### src/rtl/keccak_padder_param.sv
// ---------------------------------------------------------------------------
// keccak_padder_param
//
// Purpose:
//   Collects big-endian message words into RATE-bit blocks for the
//   Keccak-f[1600] permutation and applies multi-rate padding with a
//   selectable domain suffix (SHA3 0x06 or SHAKE 0x1F). Each finished block
//   is held on `out` with out_ready high until the permutation returns
//   f_ack. After the padded (last) block is acknowledged the padder stays
//   idle, with buffer_full high, until reset.
//
// Parameters:
//   IN_W  - input word width in bits (32 or 64)
//   RATE  - block width in bits, a multiple of IN_W (576, 1088, 1344)
//   BN_W  - width of byte_num
//
// Ports:
//   clk         in   clock, rising edge
//   reset       in   synchronous, active-high
//   mode        in   0 = SHA3 suffix 0x06, 1 = SHAKE suffix 0x1F
//   in          in   message word, first byte in the MSBs
//   in_ready    in   word valid
//   is_last     in   final word, carries byte_num valid bytes
//   byte_num    in   valid bytes in the final word (0..IN_W/8-1)
//   buffer_full out  high = input not accepted this cycle
//   out         out  padded block, first message byte in the MSBs
//   out_ready   out  block valid, held until f_ack
//   last_block  out  block contains the padding
//   f_ack       in   permutation has consumed the block
//   msg_bytes   out  message bytes accepted since reset
//                    (only when KECCAK_PAD_BYTECNT_EN is defined)
//
// Build option:
//   KECCAK_PAD_BYTECNT_EN - adds the msg_bytes port and its byte counter.
// ---------------------------------------------------------------------------
module keccak_padder_param #(
    parameter int IN_W = 32,
    parameter int RATE = 1088,
    parameter int BN_W = $clog2(IN_W/8)
) (
    input  logic            clk,
    input  logic            reset,
    input  logic            mode,
    input  logic [IN_W-1:0] in,
    input  logic            in_ready,
    input  logic            is_last,
    input  logic [BN_W-1:0] byte_num,
    output logic            buffer_full,
    output logic [RATE-1:0] out,
    output logic            out_ready,
    output logic            last_block,
    input  logic            f_ack
`ifdef KECCAK_PAD_BYTECNT_EN
    ,
    output logic [63:0]     msg_bytes
`endif
);

    localparam int WORDS = RATE / IN_W;
    localparam int CNT_W = $clog2(WORDS);
    localparam int IDX_W = $clog2(RATE);
    localparam int BYTES = IN_W / 8;

    typedef enum logic [1:0] {
        S_FILL,
        S_FULL,
        S_LAST,
        S_DONE
    } state_t;

    state_t            r_state;
    logic [CNT_W-1:0]  r_cnt;
    logic [RATE-1:0]   r_buf;
    logic              r_out_ready;
    logic              r_last_block;
    logic              r_full;

    logic [7:0]        w_suffix;
    logic [IN_W-1:0]   w_pad_word;
    logic [IDX_W-1:0]  w_base;
    logic [RATE-1:0]   w_buf_next;
    logic              w_accept;
    logic              w_cnt_last;

    assign w_suffix   = mode ? 8'h1F : 8'h06;
    assign w_accept   = (r_state == S_FILL) && in_ready && !r_full;
    assign w_cnt_last = (r_cnt == CNT_W'(WORDS - 1));

    // Final word: keep the first byte_num bytes, put the domain suffix right
    // after them and zero everything further down the word.
    always_comb begin
        w_pad_word = '0;
        for (int j = 0; j < BYTES; j++) begin
            if (j < int'(byte_num)) begin
                w_pad_word[IN_W-1-8*j -: 8] = in[IN_W-1-8*j -: 8];
            end else if (j == int'(byte_num)) begin
                w_pad_word[IN_W-1-8*j -: 8] = w_suffix;
            end
        end
    end

    // Slot 0 sits in the MSBs of the block, so slot cnt starts at bit
    // (WORDS-1-cnt)*IN_W. The closing 0x80 is ORed into the last block byte
    // so it merges with the suffix when both land on the same byte; the
    // remainder of the buffer is already zero from the block start.
    always_comb begin
        w_base     = IDX_W'((WORDS - 1 - int'(r_cnt)) * IN_W);
        w_buf_next = r_buf;
        if (is_last) begin
            w_buf_next[w_base +: IN_W] = w_pad_word;
            w_buf_next[7:0]            = w_buf_next[7:0] | 8'h80;
        end else begin
            w_buf_next[w_base +: IN_W] = in;
        end
    end

    // Block FSM. Filling stops as soon as a block is complete; buffer_full
    // stays high until the permutation acknowledges it, so the buffer (and
    // therefore out) cannot change while out_ready is high. f_ack is only
    // looked at in the two states where out_ready is high.
    always_ff @(posedge clk) begin
        if (reset) begin
            r_state      <= S_FILL;
            r_cnt        <= '0;
            r_buf        <= '0;
            r_out_ready  <= 1'b0;
            r_last_block <= 1'b0;
            r_full       <= 1'b0;
        end else begin
            case (r_state)
                S_FILL: begin
                    if (w_accept) begin
                        r_buf <= w_buf_next;
                        if (is_last) begin
                            r_state      <= S_LAST;
                            r_out_ready  <= 1'b1;
                            r_last_block <= 1'b1;
                            r_full       <= 1'b1;
                        end else if (w_cnt_last) begin
                            r_state     <= S_FULL;
                            r_out_ready <= 1'b1;
                            r_full      <= 1'b1;
                        end else begin
                            r_cnt <= r_cnt + CNT_W'(1);
                        end
                    end
                end
                S_FULL: begin
                    if (f_ack) begin
                        r_state     <= S_FILL;
                        r_out_ready <= 1'b0;
                        r_buf       <= '0;
                        r_cnt       <= '0;
                        r_full      <= 1'b0;
                    end
                end
                S_LAST: begin
                    if (f_ack) begin
                        r_state      <= S_DONE;
                        r_out_ready  <= 1'b0;
                        r_last_block <= 1'b0;
                    end
                end
                default: begin
                    r_full <= 1'b1;
                end
            endcase
        end
    end

    assign out         = r_buf;
    assign out_ready   = r_out_ready;
    assign last_block  = r_last_block;
    assign buffer_full = r_full;

`ifdef KECCAK_PAD_BYTECNT_EN
    logic [63:0] r_msg_bytes;

    // Byte counter only moves on accepted words, which can only happen in
    // FILL, so it freezes naturally once the padder reaches DONE.
    always_ff @(posedge clk) begin
        if (reset) begin
            r_msg_bytes <= '0;
        end else if (w_accept) begin
            r_msg_bytes <= r_msg_bytes + (is_last ? 64'(byte_num) : 64'(BYTES));
        end
    end

    assign msg_bytes = r_msg_bytes;
`else
    // Without the byte counter the padder exposes only the block interface.
`endif

endmodule

### config.mk
export PLATFORM = ihp-sg13g2
export DESIGN_NAME = keccak_padder_param
export DESIGN_NICKNAME = d
export VERILOG_FILES = /design/src/rtl/keccak_padder_param.sv
export SDC_FILE = /design/constraint.sdc
export NUM_CORES = 2
export LEC_CHECK = 0
export ABC_AREA = 0
export CORE_ASPECT_RATIO = 0.8
export CORE_MARGIN = 17
export CORE_UTILIZATION = 39
export DETAILED_ROUTE_END_ITERATION = 10
export DONT_BUFFER_PORTS = 1
export PLACE_DENSITY = 0.51
export SLEW_MARGIN = 20
export SYNTH_ARGS = -nofsm -noshare
export SYNTH_HDL_FRONTEND = slang
export SYNTH_SLANG_ARGS = --single-unit
### constraint.sdc
create_clock -name clk -period 3.1 [get_ports clk]
set_input_delay 0.775 -clock clk [delete_from_list [all_inputs] [get_ports clk]]
set_output_delay 0.775 -clock clk [all_outputs]
set_load 0.01 [all_outputs]
Word-level counts from Yosys, hierarchy flattened --
Index checks and enable logic that the tools add are counted.
Cells by class: bitwise gates (word level) 1, add/sub/neg operators 3, mux-type cells 34, order comparisons 3, shift operators 3, reduce and logical (&&, ||, !) cells 16, equal/unequal tests 14
Operators with widths (count):
- 1088-bit two-way mux | 3
- 1088-bit bitwise mux | 2
- 1088-bit one-hot mux with 2 select lines | 1
- 32-bit by 13-bit indexed part select with 1088-bit output | 2
- 32-bit by 13-bit variable shift with 1088-bit output (first input constant) | 1
- 5-bit two-way mux | 5
- 6-bit two-way mux | 4
- 8-bit two-way mux | 3
- 11-bit negator with 13-bit output | 1
- 2-bit inequality test (second input constant) | 6
- 6-bit one-hot mux with 2 select lines | 1
- 4-bit AND reduction | 3
- 2-bit two-way mux | 5
- 5-bit AND reduction | 2
- 6-bit by 1-bit adder with 6-bit output (second input constant) | 1
- 6-bit == test (second input constant) | 1
- 1-bit two-way mux | 6
- 2-bit one-hot mux with 3 select lines | 1
- 2-bit nonzero test | 3
- 6-bit subtractor (first input constant) | 1
- 2-bit == test (first input constant) | 2
- 2-bit logical NOT | 2
- 1-bit by 2-bit < comparator with 1-bit output (first input constant) | 2
- 1-bit one-hot mux with 2 select lines | 2
- 13 further kinds | 14
Storage, ports and cells: input bits 40, logic and storage cells 80, register bits after elaboration 1099, output and inout bits 1091

Longest topological paths before layout --
depth after elaboration 8, depth in mapped cells 13, depth with buffers taken out 6

Worst setup path before layout --
Ideal clock, no wire load.
kind input to register, start point in f_ack, end point reg r_buf[414] (netlist: out[414]), arrival 1.775 ns, stages on the path 9, setup time 0.126 ns, setup slack 1.199 ns, cells stage by stage buf_4 -> nand2_1 -> buf_2 -> a221oi_1 -> buf_8 -> and2_2 -> buf_8 -> nand4_1 -> a21oi_1
Between the ends: cells in the longest elaborated chain, start to end 2
RTL lines:
- start: declaration | RTL line 52 | input logic f_ack
- 2-bit inequality test (no source line)
- 3-bit AND reduction (no source line)
- end signal: assignment | RTL line 133 | r_buf <= w_buf_next;
- end: declaration | RTL line 73 | logic [RATE-1:0] r_buf;
No other way between the ends. A chain may end at the register's enable or synchronous reset.

Final worst setup path --
start point reg r_cnt[1], end point reg r_buf[382] (netlist: out[382])
Between the ends: cells in the longest elaborated chain, start to end 7, elaborated cells between the ends (all ways) 10
RTL lines:
- start: declaration | RTL line 72 | logic [CNT_W-1:0] r_cnt;
- start signal: assignment | RTL line 144 | r_cnt <= r_cnt + CNT_W'(1);
- 6-bit subtractor * | RTL line 107 | w_base = IDX_W'((WORDS - 1 - int'(r_cnt)) * IN_W);
- 11-bit negator with 13-bit output * | RTL line 110, 113
- 32-bit by 13-bit indexed part select with 1088-bit output, or another cell as far along | RTL line 113 | w_buf_next[w_base +: IN_W] = in;
- 1088-bit bitwise mux (on tied branches) | RTL line 113, 110
- 1088-bit two-way mux * | RTL line 109 | if (is_last) begin
- 1088-bit two-way mux * | RTL line 132 | if (w_accept) begin
- 1088-bit one-hot mux with 2 select lines * | RTL line 130 | case (r_state)
Mark *: on every way between the ends. The rest lies on a longest branch, timed or not. The select of a mux whose other input is x is not followed.

==> flow_summary_export.csv <==
group,metric,value,unit
flow_run,max_cap_viol_count,0,
clocking,clkLatencyLatePin,0.44,ns
power_and_ir_drop,switching_share,17.4,%
detailed_routing,first_iter_violations,3671,
run_status,status,"complete, but fails checks",
layout,drive_above_1_share,6.07,%
setup_path,cp-startpoint,"r_cnt[1]$_SDFFE_PP0P_",
logic_synthesis,synth.avg_cell_area,18.3,sq um
clocking,cts_tree,"done",
logic_synthesis,synthTopCellsByArea,"dfrbpq_1, nand2_1, nor2_1, a22oi_1, o21ai_1",
setup_path,endpoint,"out[382]$_SDFFE_PP0P_",
sta,hold_violations,0,
sta,setup_viol,0,
clocking,holdBufCountCts,0,
place,dp_slack,0.378,ns
hold_path,hp-start,"out[970]$_SDFFE_PP0P_",
detailed_routing,drt-wirelength-per-cell,55.9,um
power_and_ir_drop,pwr-share-seq,55.5,%
die,nWellTaps,0,
logic_synthesis,synth_top_area_share,60.6,%
global_route,grt.overflow.total,0,
detailed_routing,dr.pass1.iters,5,
setup_path,reg2reg_to,"out[382]$_SDFFE_PP0P_",
global_route,gr-usage-all-layers,16.3,%
layout,area_growth,17.0,%
logic_synthesis,yosysWarnings,1,
setup_path,worstPathMaxFanout,8,
sta,maxSlewViolCount,0,
power_and_ir_drop,p_leak,8.11,uW
sta,fin_setup_tns,0,ns
die,die_area,262000,sq um
sta,post-route-min-period,2.70,ns
hold_path,hold_path_class,"reg -> reg",
run_status,violations,"fanout limit",
setup_path,crit_arrival,3.02,ns
setup_path,critical_path.endpoint_type,"flop",
clocking,htreeDepth,5,
setup_path,critical_path_class,"reg -> reg",
sta,fin_ws,0.398,ns
place,gp_congestion,0.612,
clocking,clkSinkCount,1099,
power_and_ir_drop,p_int,28800,uW
sta,max-slew-margin-rel,59.5,%
sta,drv_fanout,1,
sta,tightest_slew,1.01,ns
layout,diodes,0,
clocking,clkSlewWorstSetupHoldPaths,0.03,ns
logic_synthesis,ys_seq_area_share,60.6,%
global_route,grt_max_degree,23,
clocking,cts-resized-gates,0,
clocking,clk_path_buf_depth,4,
setup_path,critPathLaunchType,"flop",
power_and_ir_drop,power.net_switching,6080,uW
detailed_routing,vias,41500,
power_and_ir_drop,p_comb_share,4.4,%
place,dp_hpwl,285000,um
power_and_ir_drop,ir_drop,0.00746,V
logic_synthesis,synth-seq-cells,1099,
sta,clock_skew,0.0166,ns
detailed_routing,viasPerCell,6.72,
logic_synthesis,yosysTopAreaCell,"dfrbpq_1",
detailed_routing,routed_wl,345000,um
global_route,grt_pass1_vias,40000,
layout,post-route-util,46.1,%
die,die_h,461,um
die,core,226000,sq um
logic_synthesis,synth_ff_type,"dfrbpq_1",
sta,min_period_over_period,87.2,%
die,chipWidth,568,um
die,io_pins,1131,
global_route,grt_pass1_wl,445000,um
detailed_routing,drc_errors,0,
logic_synthesis,yosys.cell_types.count,39,
setup_path,rr_startpoint,"r_cnt[1]$_SDFFE_PP0P_",
die,start_util,39.4,%
clocking,cts_made_buffers,187,
global_route,antenna_found_initial,0,
logic_synthesis,synth_cells,4849,
setup_path,cp.required,3.42,ns
clocking,root_buffer,"buf_16",
power_and_ir_drop,power-per-cell-area,336,nW/um^2
clocking,post-cts-setup-buffer-count,0,
sta,clock.fmax,0.370,GHz
die,rows,112,
setup_path,reg2reg_slack,0.40,ns
logic_synthesis,netlist_area,88900,sq um
power_and_ir_drop,pwr-share-clk,40.2,%
setup_path,rr_worst_depth,8,
sta,rsz0062_at_grt,"no",
layout,nNetsFinal,6206,
detailed_routing,ant_nets,0,
place,io_buffers,0,
## logic make-up after synthesis
group                     count (synthesis)  share of synthesized area (%)
and+or+nand+nor                        1876                           17.3
xor gates and xnor gates                  8                          0.131
buffers and inverters                   647                           7.77
muxes                                     7                          0.143
other                                     1                        0.00817
AOI/OAI and AO/OA                      1211                           14.1
DFF                                    1099                           60.6
## routing by layer
| layer | part of all wire, % | wire, um | vias up | global-route usage [%] |
|---|---|---|---|---|
| Metal5 | 1.0 | 3490 | - | 0.488 |
| Metal4 | 4.8 | 16600 | 109 | 0.866 |
| Metal3 | 48 | 165000 | 1681 | 28.5 |
| Metal2 | 46 | 160000 | 20800 | 36.0 |
| Metal1 | - | - | 18900 | - |
## layout by cell type (no fill, tap or decap)
master    Yosys  routed
nand2_1     677     677
mux2_1        7       7
nor4_1        6       6
dfrbpq_1   1099    1099
or3_1         4       4
nor4_2        9       9
tiehi         1    1099
nor2b_2       3       3
buf_1       164     535
a22oi_1     345     345
a221oi_1     48      48
nand2_2      17      17
nor3_2       16      16
nor2_2       40      40
and4_1        4       4
buf_2       227      71
nor3_1       36      36
buf_8        40       4
nand4_1      55      55
xnor2_1       5       5
a21oi_1     240     240
a21oi_2       4       4
buf_16        3     198
o21ai_1     406     406
nor2b_1      42      42
buf_4       155       9
and2_2        1       1
a21o_1      168     168
inv_2         3       3
nand2b_1     63      63
xor2_1        3       3
and3_1        4       4
or4_1         3       3
inv_1        55      55
and2_1       60      60
nor2_1      580     580
nand3b_1     31      31
or2_1        16      16
nand3_1     209     209
## critical path: stages (launching register included)
cell and delay [ns]:
dfrbpq_1 0.26, buf_1 0.20, buf_1 0.22, nand2b_1 0.28, nor2_1 0.61, nand2_1 0.30, nor4_2 0.47, and2_1 0.19
a21o_1 0.07
## through the flow
stage | total power, uW | hold WS [ns] | instances | area [sq um]
after floorplan | 20400 | 0.285 | 5947 | 96800
after global placement | 21000 | 0.307 | 5977 | 95000
after detailed placement | 21000 | 0.311 | 5977 | 95000
after CTS | 34900 | 0.318 | 6175 | 104000
after global routing | 35500 | 0.326 | 6175 | 104000
final | 34900 | 0.312 | 6175 | 104000
## power by group through the flow
stage	registers [uW]	clock network [uW]	logic, uW
after global placement	19500	0	1460
after floorplan	19500	0	914
final	19400	14000	1520
after global routing	19400	14500	1630
after detailed placement	19500	0	1460
after CTS	19400	14000	1460
## Yosys cell counts (3+ instances only)
cell type and count:
a21o_1 168, a21oi_1 240, a21oi_2 4, a221oi_1 48, a22oi_1 345, and2_1 60
and3_1 4, and4_1 4, buf_1 164, buf_16 3, buf_2 227, buf_4 155
buf_8 40, dfrbpq_1 1099, inv_1 55, inv_2 3, mux2_1 7, nand2_1 677
nand2_2 17, nand2b_1 63, nand3_1 209, nand3b_1 31, nand4_1 55, nor2_1 580
nor2_2 40, nor2b_1 42, nor2b_2 3, nor3_1 36, nor3_2 16, nor4_1 6
nor4_2 9, o21ai_1 406, or2_1 16, or3_1 4, or4_1 3, xnor2_1 5
xor2_1 3
## registers in the layout, summed over array words and instances, names as in the netlist
register and flops:
out 1088, last_block 1, out_ready 1, r_cnt 6, r_state 2, buffer_full 1
## worst min path at each step
stage	slack, ns	cells past startpoint	endpoint
after CTS	0.32	2	out[906]$_SDFFE_PP0P_
final	0.31	2	out[970]$_SDFFE_PP0P_
after floorplan	0.29	2	out[665]$_SDFFE_PP0P_
after detailed placement	0.31	2	out[906]$_SDFFE_PP0P_
after global placement	0.31	2	out[970]$_SDFFE_PP0P_
after global routing	0.33	2	out[901]$_SDFFE_PP0P_
## final cells by class
class                   instances  area, sq um
fillers                     13300       122000
flip-flops and latches       1099        53800
multi-input cells            3102        28100
clock buffers                 198         8980
tie cells                    1099         7980
repair buffers                619         4750
inverters                      58          321
Power figures use the tool's default switching activity.
